$ cat config.mk
export PLATFORM = ihp-sg13g2
export DESIGN_NAME = mccpu_ctrl
export DESIGN_NICKNAME = d
export VERILOG_FILES = /design/src/rtl/ctrl_encode_def.sv /design/src/rtl/mccpu_ctrl_decode.sv /design/src/rtl/mccpu_ctrl.sv
export SDC_FILE = /design/constraint.sdc
export NUM_CORES = 1
export LEC_CHECK = 0
export BUFFER_PORTS_ARGS = -buffer_cell sg13g2_buf_1
export CAP_MARGIN = 20
export CORE_AREA = 20 20 83 86
export CTS_BUF_LIST = sg13g2_buf_2 sg13g2_buf_4 sg13g2_buf_8
export CTS_CLUSTER_DIAMETER = 50
export DETAILED_ROUTE_END_ITERATION = 12
export DIE_AREA = 0 0 103 106
export PLACE_DENSITY = 0.76
export SKIP_CTS_REPAIR_TIMING = 1
export SLEW_MARGIN = 10
export SYNTH_ARGS = -nofsm -noshare
export SYNTH_HDL_FRONTEND = slang
export SYNTH_SLANG_ARGS = --single-unit
$ cat constraint.sdc
create_clock -name clk -period 1.15 [get_ports clk]
set_input_delay 0.0575 -clock clk [delete_from_list [all_inputs] [get_ports clk]]
set_output_delay 0.0575 -clock clk [all_outputs]
set_load 0.01 [all_outputs]
$ cat src/rtl/ctrl_encode_def.sv
// Shared encodings for the multi-cycle CPU control path: ALU, NPC, register
// destination and write-back selects, FSM state codes and instruction classes.
package ctrl_encode_def;

   // ALU operation codes; values above ALU_NOR are reserved
   localparam int ALU_W = 4;
   localparam logic [ALU_W-1:0] ALU_NOP  = 4'd0;
   localparam logic [ALU_W-1:0] ALU_ADD  = 4'd1;
   localparam logic [ALU_W-1:0] ALU_SUB  = 4'd2;
   localparam logic [ALU_W-1:0] ALU_AND  = 4'd3;
   localparam logic [ALU_W-1:0] ALU_OR   = 4'd4;
   localparam logic [ALU_W-1:0] ALU_SLT  = 4'd5;
   localparam logic [ALU_W-1:0] ALU_SLTU = 4'd6;
   localparam logic [ALU_W-1:0] ALU_SLL  = 4'd7;
   localparam logic [ALU_W-1:0] ALU_NOR  = 4'd8;

   // Next-PC selection
   localparam logic [1:0] NPC_PLUS4  = 2'b00;
   localparam logic [1:0] NPC_BRANCH = 2'b01;
   localparam logic [1:0] NPC_JUMP   = 2'b10;
   localparam logic [1:0] NPC_JR     = 2'b11;

   // ALU A-operand source
   localparam logic [1:0] ALUSRCA_RS    = 2'b00;
   localparam logic [1:0] ALUSRCA_SHAMT = 2'b01;
   localparam logic [1:0] ALUSRCA_LUI   = 2'b10;

   // Register-file destination select
   localparam logic [1:0] GPRSel_RD  = 2'b00;
   localparam logic [1:0] GPRSel_RT  = 2'b01;
   localparam logic [1:0] GPRSel_R31 = 2'b10;

   // Register-file write-data select
   localparam logic [1:0] WDSel_ALU = 2'b00;
   localparam logic [1:0] WDSel_MEM = 2'b01;
   localparam logic [1:0] WDSel_PC  = 2'b10;

   // Opcodes
   localparam logic [5:0] OP_RTYPE = 6'b000000;
   localparam logic [5:0] OP_J     = 6'b000010;
   localparam logic [5:0] OP_JAL   = 6'b000011;
   localparam logic [5:0] OP_BEQ   = 6'b000100;
   localparam logic [5:0] OP_BNE   = 6'b000101;
   localparam logic [5:0] OP_ADDI  = 6'b001000;
   localparam logic [5:0] OP_SLTI  = 6'b001010;
   localparam logic [5:0] OP_ORI   = 6'b001101;
   localparam logic [5:0] OP_LUI   = 6'b001111;
   localparam logic [5:0] OP_LW    = 6'b100011;
   localparam logic [5:0] OP_SW    = 6'b101011;

   // R-type function codes
   localparam logic [5:0] FN_SLL  = 6'b000000;
   localparam logic [5:0] FN_JR   = 6'b001000;
   localparam logic [5:0] FN_ADD  = 6'b100000;
   localparam logic [5:0] FN_ADDU = 6'b100001;
   localparam logic [5:0] FN_SUB  = 6'b100010;
   localparam logic [5:0] FN_SUBU = 6'b100011;
   localparam logic [5:0] FN_AND  = 6'b100100;
   localparam logic [5:0] FN_OR   = 6'b100101;
   localparam logic [5:0] FN_NOR  = 6'b100111;
   localparam logic [5:0] FN_SLT  = 6'b101010;
   localparam logic [5:0] FN_SLTU = 6'b101011;

   // FSM states
   typedef enum logic [2:0] {
      S_IF  = 3'd0,
      S_ID  = 3'd1,
      S_EX  = 3'd2,
      S_MEM = 3'd3,
      S_WB  = 3'd4
   } state_t;

   // Instruction classes; each value is a bit index into the one-hot class vector
   typedef enum logic [3:0] {
      IC_RALU    = 4'd0,
      IC_IALU    = 4'd1,
      IC_LW      = 4'd2,
      IC_SW      = 4'd3,
      IC_BEQ     = 4'd4,
      IC_BNE     = 4'd5,
      IC_J       = 4'd6,
      IC_JAL     = 4'd7,
      IC_JR      = 4'd8,
      IC_ILLEGAL = 4'd9
   } iclass_t;

   localparam int IC_NUM = 10;

   // One-hot vector with only the given class bit set
   function automatic logic [IC_NUM-1:0] class_bit(input iclass_t c);
      logic [IC_NUM-1:0] v;
      v = '0;
      v[c] = 1'b1;
      return v;
   endfunction

endpackage

$ cat src/rtl/mccpu_ctrl_decode.sv
// Combinational instruction decoder: classifies Op/Funct into a one-hot
// instruction class and produces the datapath selects for that instruction.
module mccpu_decode
   import ctrl_encode_def::*;
(
   input  logic [5:0]        Op,
   input  logic [5:0]        Funct,
   output logic [IC_NUM-1:0] iclass,
   output logic [ALU_W-1:0]  alu_op,
   output logic [1:0]        alu_src_a,
   output logic              alu_src_b,
   output logic              ext_op,
   output logic [1:0]        gpr_sel,
   output logic [1:0]        wd_sel
);

   // Decode opcode and function into class and selects; anything unknown is illegal
   always_comb begin
      iclass    = class_bit(IC_ILLEGAL);
      alu_op    = ALU_NOP;
      alu_src_a = ALUSRCA_RS;
      alu_src_b = 1'b0;
      ext_op    = 1'b0;
      gpr_sel   = GPRSel_RD;
      wd_sel    = WDSel_ALU;
      unique case (Op)
         OP_RTYPE: begin
            iclass = class_bit(IC_RALU);
            unique case (Funct)
               FN_ADD, FN_ADDU: alu_op = ALU_ADD;
               FN_SUB, FN_SUBU: alu_op = ALU_SUB;
               FN_AND:          alu_op = ALU_AND;
               FN_OR:           alu_op = ALU_OR;
               FN_NOR:          alu_op = ALU_NOR;
               FN_SLT:          alu_op = ALU_SLT;
               FN_SLTU:         alu_op = ALU_SLTU;
               FN_SLL: begin
                  alu_op    = ALU_SLL;
                  alu_src_a = ALUSRCA_SHAMT;
               end
               FN_JR:           iclass = class_bit(IC_JR);
               default:         iclass = class_bit(IC_ILLEGAL);
            endcase
         end
         OP_ADDI: begin
            iclass    = class_bit(IC_IALU);
            alu_op    = ALU_ADD;
            alu_src_b = 1'b1;
            ext_op    = 1'b1;
            gpr_sel   = GPRSel_RT;
         end
         OP_SLTI: begin
            iclass    = class_bit(IC_IALU);
            alu_op    = ALU_SLT;
            alu_src_b = 1'b1;
            ext_op    = 1'b1;
            gpr_sel   = GPRSel_RT;
         end
         OP_ORI: begin
            iclass    = class_bit(IC_IALU);
            alu_op    = ALU_OR;
            alu_src_b = 1'b1;
            gpr_sel   = GPRSel_RT;
         end
         OP_LUI: begin
            iclass    = class_bit(IC_IALU);
            alu_op    = ALU_NOP;
            alu_src_a = ALUSRCA_LUI;
            gpr_sel   = GPRSel_RT;
         end
         OP_LW: begin
            iclass    = class_bit(IC_LW);
            alu_op    = ALU_ADD;
            alu_src_b = 1'b1;
            ext_op    = 1'b1;
            gpr_sel   = GPRSel_RT;
            wd_sel    = WDSel_MEM;
         end
         OP_SW: begin
            iclass    = class_bit(IC_SW);
            alu_op    = ALU_ADD;
            alu_src_b = 1'b1;
            ext_op    = 1'b1;
         end
         OP_BEQ: begin
            iclass = class_bit(IC_BEQ);
            alu_op = ALU_SUB;
            ext_op = 1'b1;
         end
         OP_BNE: begin
            iclass = class_bit(IC_BNE);
            alu_op = ALU_SUB;
            ext_op = 1'b1;
         end
         OP_J:   iclass = class_bit(IC_J);
         OP_JAL: begin
            iclass  = class_bit(IC_JAL);
            gpr_sel = GPRSel_R31;
            wd_sel  = WDSel_PC;
         end
         default: iclass = class_bit(IC_ILLEGAL);
      endcase
   end

endmodule

$ cat src/rtl/mccpu_ctrl.sv
// Multi-cycle CPU control unit: IF/ID/EX/MEM/WB sequencer with write-enable
// strobes, data-memory handshake with timeout, and sticky error flags.
module mccpu_ctrl
   import ctrl_encode_def::*;
#(
   parameter int ALUOP_W     = 4,
   parameter int MEM_TIMEOUT = 15,
   parameter int CNT_W       = 4
) (
   input  logic               clk,
   input  logic               rst,
   input  logic [5:0]         Op,
   input  logic [5:0]         Funct,
   input  logic               Zero,
   input  logic               mem_ready,
   output logic               PCWrite,
   output logic               IRWrite,
   output logic               RegWrite,
   output logic               MemRead,
   output logic               MemWrite,
   output logic               EXTOp,
   output logic [ALUOP_W-1:0] ALUOp,
   output logic [1:0]         NPCOp,
   output logic [1:0]         ALUSrcA,
   output logic               ALUSrcB,
   output logic [1:0]         GPRSel,
   output logic [1:0]         WDSel,
   output logic               instr_done,
   output logic               illegal,
   output logic               mem_err,
   output logic [2:0]         state
);

   localparam logic [CNT_W-1:0] TIMEOUT_LAST = CNT_W'(MEM_TIMEOUT - 1);

   logic [IC_NUM-1:0] iclass;
   logic [ALU_W-1:0]  dec_alu_op;
   logic [1:0]        dec_alu_src_a;
   logic              dec_alu_src_b;
   logic              dec_ext_op;
   logic [1:0]        dec_gpr_sel;
   logic [1:0]        dec_wd_sel;

   state_t            state_q, state_d;
   logic [CNT_W-1:0]  cnt_q;
   logic              illegal_q, mem_err_q;

   logic              pc_write, ir_write, reg_write, mem_read, mem_write;
   logic              done, set_illegal, set_mem_err, timeout_hit;
   logic [1:0]        npc_op;

   logic is_ralu, is_ialu, is_lw, is_sw, is_beq, is_bne, is_j, is_jal, is_jr, is_ill;

   mccpu_decode u_decode (
      .Op        (Op),
      .Funct     (Funct),
      .iclass    (iclass),
      .alu_op    (dec_alu_op),
      .alu_src_a (dec_alu_src_a),
      .alu_src_b (dec_alu_src_b),
      .ext_op    (dec_ext_op),
      .gpr_sel   (dec_gpr_sel),
      .wd_sel    (dec_wd_sel)
   );

   assign is_ralu = iclass[IC_RALU];
   assign is_ialu = iclass[IC_IALU];
   assign is_lw   = iclass[IC_LW];
   assign is_sw   = iclass[IC_SW];
   assign is_beq  = iclass[IC_BEQ];
   assign is_bne  = iclass[IC_BNE];
   assign is_j    = iclass[IC_J];
   assign is_jal  = iclass[IC_JAL];
   assign is_jr   = iclass[IC_JR];
   assign is_ill  = iclass[IC_ILLEGAL];

   // Timeout fires on the last allowed MEM cycle when the memory still has not answered
   assign timeout_hit = (MEM_TIMEOUT != 0) && (cnt_q == TIMEOUT_LAST);

   // State register, MEM wait counter (zero outside MEM) and sticky flags
   always_ff @(posedge clk) begin
      if (rst) begin
         state_q   <= S_IF;
         cnt_q     <= '0;
         illegal_q <= 1'b0;
         mem_err_q <= 1'b0;
      end else begin
         state_q   <= state_d;
         cnt_q     <= (state_q == S_MEM && state_d == S_MEM) ? cnt_q + CNT_W'(1) : '0;
         illegal_q <= illegal_q | set_illegal;
         mem_err_q <= mem_err_q | set_mem_err;
      end
   end

   // Next-state and per-state strobes; every retire pairs PCWrite with instr_done
   always_comb begin
      state_d     = state_q;
      pc_write    = 1'b0;
      ir_write    = 1'b0;
      reg_write   = 1'b0;
      mem_read    = 1'b0;
      mem_write   = 1'b0;
      npc_op      = NPC_PLUS4;
      done        = 1'b0;
      set_illegal = 1'b0;
      set_mem_err = 1'b0;
      unique case (state_q)
         S_IF: begin
            ir_write = 1'b1;
            state_d  = S_ID;
         end
         S_ID: begin
            if (is_j) begin
               pc_write = 1'b1;
               npc_op   = NPC_JUMP;
               done     = 1'b1;
               state_d  = S_IF;
            end else if (is_jr) begin
               pc_write = 1'b1;
               npc_op   = NPC_JR;
               done     = 1'b1;
               state_d  = S_IF;
            end else if (is_jal) begin
               state_d = S_WB;
            end else if (is_ill) begin
               set_illegal = 1'b1;
               pc_write    = 1'b1;
               done        = 1'b1;
               state_d     = S_IF;
            end else begin
               state_d = S_EX;
            end
         end
         S_EX: begin
            if (is_beq || is_bne) begin
               pc_write = 1'b1;
               npc_op   = ((is_beq && Zero) || (is_bne && !Zero)) ? NPC_BRANCH : NPC_PLUS4;
               done     = 1'b1;
               state_d  = S_IF;
            end else if (is_lw || is_sw) begin
               state_d = S_MEM;
            end else if (is_ralu || is_ialu) begin
               state_d = S_WB;
            end else begin
               state_d = S_IF;
            end
         end
         S_MEM: begin
            mem_read  = is_lw;
            mem_write = is_sw;
            if (mem_ready) begin
               if (is_lw) begin
                  state_d = S_WB;
               end else begin
                  pc_write = 1'b1;
                  done     = 1'b1;
                  state_d  = S_IF;
               end
            end else if (timeout_hit) begin
               set_mem_err = 1'b1;
               pc_write    = 1'b1;
               done        = 1'b1;
               state_d     = S_IF;
            end
         end
         S_WB: begin
            reg_write = 1'b1;
            pc_write  = 1'b1;
            npc_op    = is_jal ? NPC_JUMP : NPC_PLUS4;
            done      = 1'b1;
            state_d   = S_IF;
         end
         default: state_d = S_IF;
      endcase
   end

   // Every output is forced low while reset is held
   always_comb begin
      PCWrite    = 1'b0;
      IRWrite    = 1'b0;
      RegWrite   = 1'b0;
      MemRead    = 1'b0;
      MemWrite   = 1'b0;
      EXTOp      = 1'b0;
      ALUOp      = '0;
      NPCOp      = NPC_PLUS4;
      ALUSrcA    = ALUSRCA_RS;
      ALUSrcB    = 1'b0;
      GPRSel     = GPRSel_RD;
      WDSel      = WDSel_ALU;
      instr_done = 1'b0;
      illegal    = 1'b0;
      mem_err    = 1'b0;
      state      = 3'd0;
      if (!rst) begin
         PCWrite    = pc_write;
         IRWrite    = ir_write;
         RegWrite   = reg_write;
         MemRead    = mem_read;
         MemWrite   = mem_write;
         EXTOp      = dec_ext_op;
         ALUOp      = ALUOP_W'(dec_alu_op);
         NPCOp      = npc_op;
         ALUSrcA    = dec_alu_src_a;
         ALUSrcB    = dec_alu_src_b;
         GPRSel     = dec_gpr_sel;
         WDSel      = dec_wd_sel;
         instr_done = done;
         illegal    = illegal_q | set_illegal;
         mem_err    = mem_err_q | set_mem_err;
         state      = state_q;
      end
   end

endmodule

== Yosys cells after proc, flatten, opt, wreduce, memory -nomap -nowiden ==
Cells that the tools add are included.

* Eq/ne operators: 26
* Mux-type cells: 60
* Add/sub/neg operators: 1
* Reductions and logical operators: 21
* Bitwise logic cells: 3

{| class="wikitable"
|+ Operator list
! operator !! count
|-
| $pmux W10 S8 || 1
|-
| $eq A6 B6 Y1 const B || 11
|-
| $pmux W4 S8 || 1
|-
| $mux W1 || 31
|-
| $eq A6 B4 Y1 const B || 5
|-
| $mux W3 || 10
|-
| $pmux W10 S2 || 1
|-
| $pmux W4 S5 || 1
|-
| $mux W2 || 8
|-
| $eq A6 B2 Y1 const B || 2
|-
| $eq A6 B3 Y1 const B || 2
|-
| $logic_not A6 Y1 || 2
|-
| $pmux W2 S2 || 3
|-
| $pmux W3 S4 || 1
|-
| $reduce_or A10 Y1 || 1
|-
| $reduce_or A5 Y1 || 2
|-
| $eq A3 B2 Y1 const B || 3
|-
| $reduce_or A2 Y1 || 4
|-
| $pmux W2 S3 || 1
|-
| $reduce_or A6 Y1 || 1
|-
| $add A4 B1 Y4 const B || 1
|-
| $eq A4 B4 Y1 const B || 1
|-
| $logic_or A1 B1 Y1 || 4
|-
| $mux W4 || 1
|-
| 10 further kinds || 13
|}

* Flip-flop bits (word level): 9
* Output and inout port bits: 25

== Depth between registers and ports, before layout ==
Gate-level depths: netlist (run 1).

* Word-level depth: 13
* Depth in mapped cells: 7
* Gate-level depth less buffers: 5

== Hierarchy ==
From an unflattened synthesis (run 1), not the netlist that was laid out.

* Cells, all modules: 191
* Area total of the unflattened synthesis: 2197.0 µm²

{| class="wikitable"
|+ By module, submodules not included
! module !! cells each !! area an instance (µm²) !! instances
|-
| mccpu_ctrl || 96 || 1279.1 || 1
|-
| mccpu_decode || 95 || 918.0 || 1
|}

== Worst setup path after synthesis (run 1) ==
No wires, ideal clock.

* Kind: register -> output
* Start point: register state_q[0]
* End point: output instr_done
* Buffers on the path: 1
* Path slack: 0.137 ns
* Data arrival time: 0.956 ns
* Stages on the path, launching flop included: 7
* Cells stage by stage: dfrbpq_1 -> inv_1 -> or3_1 -> nor3_1 -> a221oi_1 -> a21oi_1 -> buf_1

* Cells in the longest elaborated chain, start to end: 3
* Elaborated cells between the ends (all ways): 6

{| class="wikitable"
|+ Ends and longest elaborated chain
! item !! RTL line !! text
|-
| start: declaration || mccpu_ctrl.sv:44 || <nowiki>state_t state_q, state_d;</nowiki>
|-
| start signal: assignment || mccpu_ctrl.sv:88 || <nowiki>state_q <= state_d;</nowiki>
|-
| $eq A3 B3 Y1, or another cell as far along || n/a ||
|-
| $pmux W1 S4 (*) || n/a ||
|-
| $mux W1 (*) || n/a ||
|-
| end: declaration || mccpu_ctrl.sv:28 || <nowiki>output logic instr_done,</nowiki>
|}

Every way passes the cells marked *; elsewhere a longest branch is shown, timed or not.

== Worst setup path in the final report (run 1) ==
* Start point: register state_q[0]
* End point: output PCWrite

* Cells in the longest elaborated chain, start to end: 3
* Elaborated cells between the ends (all ways): 6

{| class="wikitable"
|+ Ends and longest elaborated chain
! item !! RTL line !! text
|-
| $eq A3 B3 Y1, or another cell as far along || mccpu_ctrl.sv:107 || <nowiki>unique case (state_q)</nowiki>
|-
| $pmux W1 S4 (*) || mccpu_ctrl.sv:107 ||
|-
| $mux W1 (*) || mccpu_ctrl.sv:195 || <nowiki>if (!rst) begin</nowiki>
|-
| end: declaration || mccpu_ctrl.sv:16 || <nowiki>output logic PCWrite,</nowiki>
|}

Marked as above.

==> results of run 1 <==
power by group through the flow:
stage	sequential, mW	clock [mW]	combinational (mW)
2_1_floorplan	0.438	0	0.104
3_3_place_gp	0.437	0	0.152
3_5_place_dp	0.437	0	0.158
4_1_cts	0.430	0.128	0.159
5_1_grt	0.432	0.139	0.190
6_report	0.432	0.125	0.172
cell usage after synthesis (all sizes together):
master  number
or3          2
xor2         3
buf         10
a221oi       1
a21o         3
o21ai       11
nor2        25
inv         11
or2          3
a21oi       12
nor2b       13
nand3        8
tiehi        1
a22oi        5
nor4         8
nor3         9
nand2b       7
nand2       15
and4         1
nand3b       2
dfrbpq       9
nand4        3
mux2         1
or4          3
xnor2        2
and2         6
final cells by class:
cell class,instances,area share [%]
clock buffer,3,1.11
clock inverter,1,0.222
inverter,11,2.67
multi-input combinational,143,56.9
sequential,9,18.2
tie,9,2.67
timing repair buffer,60,18.2
kinds of logic after synthesis:
group | after synthesis | synth area share [%]
buf+inv | 21 | 8.53
simple gates | 105 | 48.3
mux | 1 | 0.917
xor+xnor | 5 | 3.67
other cells | 1 | 0.367
compound gates | 32 | 15.9
flops | 9 | 22.3
state kept, by name, indices dropped and copies added (netlist names):
| register | cells |
|---|---|
| mem_err_q | 1 |
| state_q | 3 |
| illegal_q | 1 |
| cnt_q | 4 |
worst paths after layout:
| path | startpoint | to | cells past startpoint |
|---|---|---|---|
| worst max register to register | state_q[1] | state_q[2] | 6 |
| worst max-delay path | state_q[0] | PCWrite | 6 |
| worst min-delay path | rst | illegal_q | 2 |
| worst min register to register | illegal_q | illegal_q | 2 |
metal layers:
| metal | vias to the layer above | part of all wire [%] | track usage, % |
|---|---|---|---|
| Metal5 | - | 0 | 0 |
| Metal4 | 2 | 7.0 | 0.460 |
| Metal3 | 85 | 43 | 9.78 |
| Metal2 | 643 | 50 | 17.1 |
| Metal1 | 717 | - | - |
==> flow_summary.yaml, run 1 <==
power_and_ir_drop:
  pwr-share-seq_pct: 59.3
  p_per_area_nw_per_um2: 298
  comb_power_share_pct: 23.6
  switching_share_pct: 24.5
  power.internal_mw: 0.551
  p_sw_mw: 0.179
  power.leakage_nw: 92.1
  clock_power_share_pct: 17.1
  power_mw: 0.730
  ir_drop_v: 0.00139
grt:
  grt_use_total_pct: 6.54
  grt_pass1_vias: 1340
  overflow: 0
  grt_max_degree: 9
  grt_pass1_wl_mm: 8.13
  antenna_found_initial: 0
floorplan:
  nWellTaps: 0
  die_w_um: 103
  initial_core_util_pct: 52.5
  die_area_um2: 10900
  io_pins: 41
  die_height_um: 106
  core-area_um2: 3770
  placementRows: 16
setup_path:
  critical_path_arrival_ns: 1.06
  crit_chain: "inv_4, or3_1, nor3_2, a221oi_1, a21oi_2, buf_2"
  cp_num_buf_inv: 2
  r2r_slack_ns: 0.18
  start_kind: "flop"
  worstPathRequired_ns: 1.09
  path_max_fanout: 4
  crit_family: "simple AND/OR/NAND/NOR gates"
  cpPeakStageDelay_ns: 0.21
  cp-end-kind: "primary output"
  critPathKind: "reg -> out"
  critPathSlowestCell: "dfrbpq_2"
layout:
  final_cell_mix: "buf_1 (55), nor2_1 (22), nand2_1 (15)"
  final_cells: 236
  seqCellArea_um2: 446
  postLayoutCoreUtil_pct: 64.9
  drive_above_1_share_pct: 9.32
  layout_commonest_cell: "buf_1"
  fillCellCount: 209
  fin_area_um2: 2450
  nets: 253
  multiInputGateArea_um2: 1390
  num_antenna_cells: 0
  area_growth_pct: 23.6
routing:
  metal4WireLength_um: 365
  drc: 0
  routedWlPerCell_um: 22.2
  drt-total-wl_mm: 5.25
  vias_per_cell: 6.13
  wl_metal2_mm: 2.62
  vias: 1447
  final_antenna_net_count: 0
  firstDrtPassIters: 4
  routed-wl-metal3_mm: 2.26
  drt_iter0_drc: 117
logic_synthesis:
  synth.avg_cell_area_um2: 11.4
  synth_cell_types: 33
  ys_ff_latch: 9
  yosysSeqAreaShare_pct: 22.3
  yosys.area.top_type: "dfrbpq_1"
  synth_top_area_share_pct: 22.3
  syn-cell-area_um2: 1980
  synthesis.instances: 174
  ys_warn_count: 1
  synth_area_leaders: "dfrbpq_1 (22%), nor2_1 (8.8%), nand2_1 (5.5%)"
clock_tree:
  tritoncts: "done"
  clock_latency_ns: 0.16
  root_buffer: "buf_2"
  clk_pin_slew_ns: 0.06
  htreeDepth: 1
  clockBufferDepth: 2
  cts_buffers: 3
  cts.sinks: 9
timing:
  finalHoldViolCount: 0
  setup_viol: 0
  fin_skew_ns: 0.00406
  post-route-min-period_ns: 1.12
  slew_headroom_pct: 90.7
  final_max_slew_viol_count: 0
  setup_slack_ns: 0.0290
  finalSetupTns_ns: 0
  rsz0062_at_grt: "true"
  tightest_slew_ns: 0.232
  drv_fanout: 0
  fin_crit_sh_pct: 97.5
  fmax_mhz: 892
  hold_slack_ns: 0.110
hold_path:
  hold_path_class: "in -> reg"
run_status:
  status: "finished, final reports clean"
placement:
  postPlaceCellArea_um2: 2340
  post-dp-hpwl_mm: 4.41
  place_congestion: 0.528
  placed_cells: 228
  numPortBuffers: 40
  dp_slack_ns: 0.0854
run:
  cap_violations: 0
Power figures use the tool's default switching activity.
==> run 2: changes to the inputs <==
--- a/config.mk
+++ b/config.mk
@@ -7,14 +7,15 @@
 export LEC_CHECK = 0
 export BUFFER_PORTS_ARGS = -buffer_cell sg13g2_buf_1
 export CAP_MARGIN = 20
-export CORE_AREA = 20 20 83 86
+export CORE_AREA = 20 20 88 91
 export CTS_BUF_LIST = sg13g2_buf_2 sg13g2_buf_4 sg13g2_buf_8
 export CTS_CLUSTER_DIAMETER = 50
 export DETAILED_ROUTE_END_ITERATION = 12
-export DIE_AREA = 0 0 103 106
-export PLACE_DENSITY = 0.76
+export DIE_AREA = 0 0 108 111
+export PLACE_DENSITY = 0.75
 export SKIP_CTS_REPAIR_TIMING = 1
 export SLEW_MARGIN = 10
 export SYNTH_ARGS = -nofsm -noshare
 export SYNTH_HDL_FRONTEND = slang
+export SYNTH_HIERARCHICAL = 1
 export SYNTH_SLANG_ARGS = --single-unit
==> constraint.sdc (replaced) <==
create_clock -name clk -period 1 [get_ports clk]
set_input_delay 0.05 -clock clk [delete_from_list [all_inputs] [get_ports clk]]
set_output_delay 0.05 -clock clk [all_outputs]
set_load 0.01 [all_outputs]
==> run 2 against run 1 <==
The flow now finishes with violations (setup timing). Flip-flop and latch count unchanged. Cell count rose by 24%. Area after synthesis rose by 11%. Die area increased by 9.8%. Clock power is 15% higher. Critical path depth up 4. Worst setup slack worse by 0.29 ns. Count of clock-buffer cells in the layout unchanged. Total power is 24% higher. Clock skew increased by 0.0037 ns. Largest power group unchanged.
==> flow_summary.yaml, run 2 <==
run_status:
  status: "finished, violations left"
  violations: "setup timing"
timing:
  finalHoldViolCount: 0
  drv_fanout: 0
  setup_slack_ns: -0.265
  final_max_slew_viol_count: 0
  rsz0062_at_grt: "true"
  setup_viol: 16
  fin_crit_sh_pct: 126
  fmax_mhz: 791
  hold_slack_ns: 0.191
  post-route-min-period_ns: 1.26
  tightest_slew_ns: 0.177
  finalSetupTns_ns: -1.93
  slew_headroom_pct: 92.9
  fin_skew_ns: 0.00773
logic_synthesis:
  yosysSeqAreaShare_pct: 20.1
  syn-cell-area_um2: 2200
  ys_ff_latch: 9
  synth_top_area_share_pct: 20.1
  synth_common_cells: "nor2_1 (25), nor2b_1 (23), o21ai_1 (14), nand2_1 (13), nand2b_1 (11)"
  dominantRegCellSynth: "dfrbpq_1"
  synthesis.instances: 191
  synth_area_leaders: "dfrbpq_1 (20%), nor2b_1 (9.5%), nor2_1 (8.3%)"
  ys_warn_count: 4
  synth.avg_cell_area_um2: 11.5
  yosys.area.top_type: "dfrbpq_1"
  yosysMostFrequentCell: "nor2_1"
  synth_cell_types: 35
routing:
  drc: 0
  final_antenna_net_count: 0
  drt-total-wl_mm: 5.48
  drt_iter0_drc: 113
  firstDrtPassIters: 4
  vias_per_cell: 5.34
  wl_metal2_mm: 3.07
  vias: 1564
  routedWlPerCell_um: 18.7
  routed-wl-metal3_mm: 2.27
  metal4WireLength_um: 136
floorplan:
  placementRows: 18
  io_pins: 41
  core-area_um2: 4600
  initial_core_util_pct: 47.7
  nWellTaps: 0
  die_w_um: 108
  die_area_um2: 12000
  die_height_um: 111
placement:
  post-dp-hpwl_mm: 4.41
  place_congestion: 0.518
  postPlaceCellArea_um2: 2800
  numPortBuffers: 40
layout:
  top_register: "cnt_q"
  largest_reg_flops: 4
  fillCellCount: 256
  drive_above_1_share_pct: 18.8
  area_growth_pct: 41.8
  nets: 310
  layout_commonest_cell: "buf_1"
  final_cell_mix: "buf_1 (78), nor2_1 (22), buf_2 (22)"
  num_antenna_cells: 0
  postLayoutCoreUtil_pct: 67.7
  reg_top3: "cnt_q: 4 flops, state_q: 3 flops"
  fin_area_um2: 3120
clock_tree:
  htreeDepth: 1
  tritoncts: "done"
  clockBufferDepth: 2
  cts.sinks: 9
  cts_buffers: 3
  clock_latency_ns: 0.16
  root_buffer: "buf_2"
  clk_pin_slew_ns: 0.06
grt:
  grt_max_degree: 9
  grt_pass1_wl_mm: 8.58
  top_usage_layer: "Metal2"
  metal2_usage_pct: 16.6
  overflow: 0
  antenna_found_initial: 0
  metal3_usage_pct: 9.02
  grt_use_total_pct: 6.11
  grt_pass1_vias: 1532
  use_metal4_pct: 0
setup_path:
  worstPathRequired_ns: 0.95
  start_kind: "primary input"
  r2r_slack_ns: 0.04
  critPathKind: "in -> out"
  path_max_fanout: 2
  cp-end-kind: "primary output"
  critical_path_arrival_ns: 1.21
hold_path:
  hold_path_class: "in -> reg"
run:
  cap_violations: 0
power_and_ir_drop:
  power.leakage_nw: 108
  ir_drop_v: 0.00276
  p_per_area_nw_per_um2: 289
-- run 2: per-layer routing --
metal	vias up	share of wire, %
Metal4	0	2.5
Metal3	29	41
Metal1	843	-
Metal5	-	0
Metal2	692	56
-- run 2: report_power, final --
group	internal (mW)	switching [mW]	total [mW]
clock network	0.0627	0.0809	0.144
registers	0.494	0.00311	0.498
logic	0.122	0.138	0.260
-- run 2: worst paths after layout --
kind / cells after the start / endpoint / start
setup / recovery: 10 / PCWrite / Op[4]
hold / removal: 4 / cnt_q[3] / mem_ready
hold reg to reg: 1 / cnt_q[0] / cnt_q[0]
setup reg to reg: 6 / cnt_q[2] / state_q[1]
-- run 2: worst max-delay path, stage by stage --
cell and delay [ns]:
buf_8 0.06, or4_2 0.24, or4_2 0.24, nor4_2 0.12, buf_2 0.13, nor2_2 0.04, o21ai_1 0.05, a22oi_1 0.10
o21ai_1 0.07, buf_2 0.11
-- run 2: per-stage QoR --
stage	total power, mW	setup WS (ns)	std cells
after floorplan	0.643	-0.227	199
after global placement	0.719	-0.273	279
after detailed placement	0.722	-0.286	279
after CTS	0.860	-0.286	283
after global routing	0.947	-0.381	293
final	0.901	-0.265	293
-- run 2: kinds of logic after synthesis --
group	synth area share (%)
simple gates	50.5
other cells	0.330
compound gates	14.9
buf+inv	9.08
mux	2.48
flops	20.1
xor+xnor	2.64
-- run 2: cell type report --
cell class	instances	area, µm²	share of cell area (%)
clock inverters	1	5.44	0.175
flip-flops and latches	9	445	14.3
inverters	9	49.0	1.57
repair buffers	104	894	28.7
multi-input cells	158	1630	52.3
clock buffers	3	27.2	0.874
tie cells	9	65.3	2.10
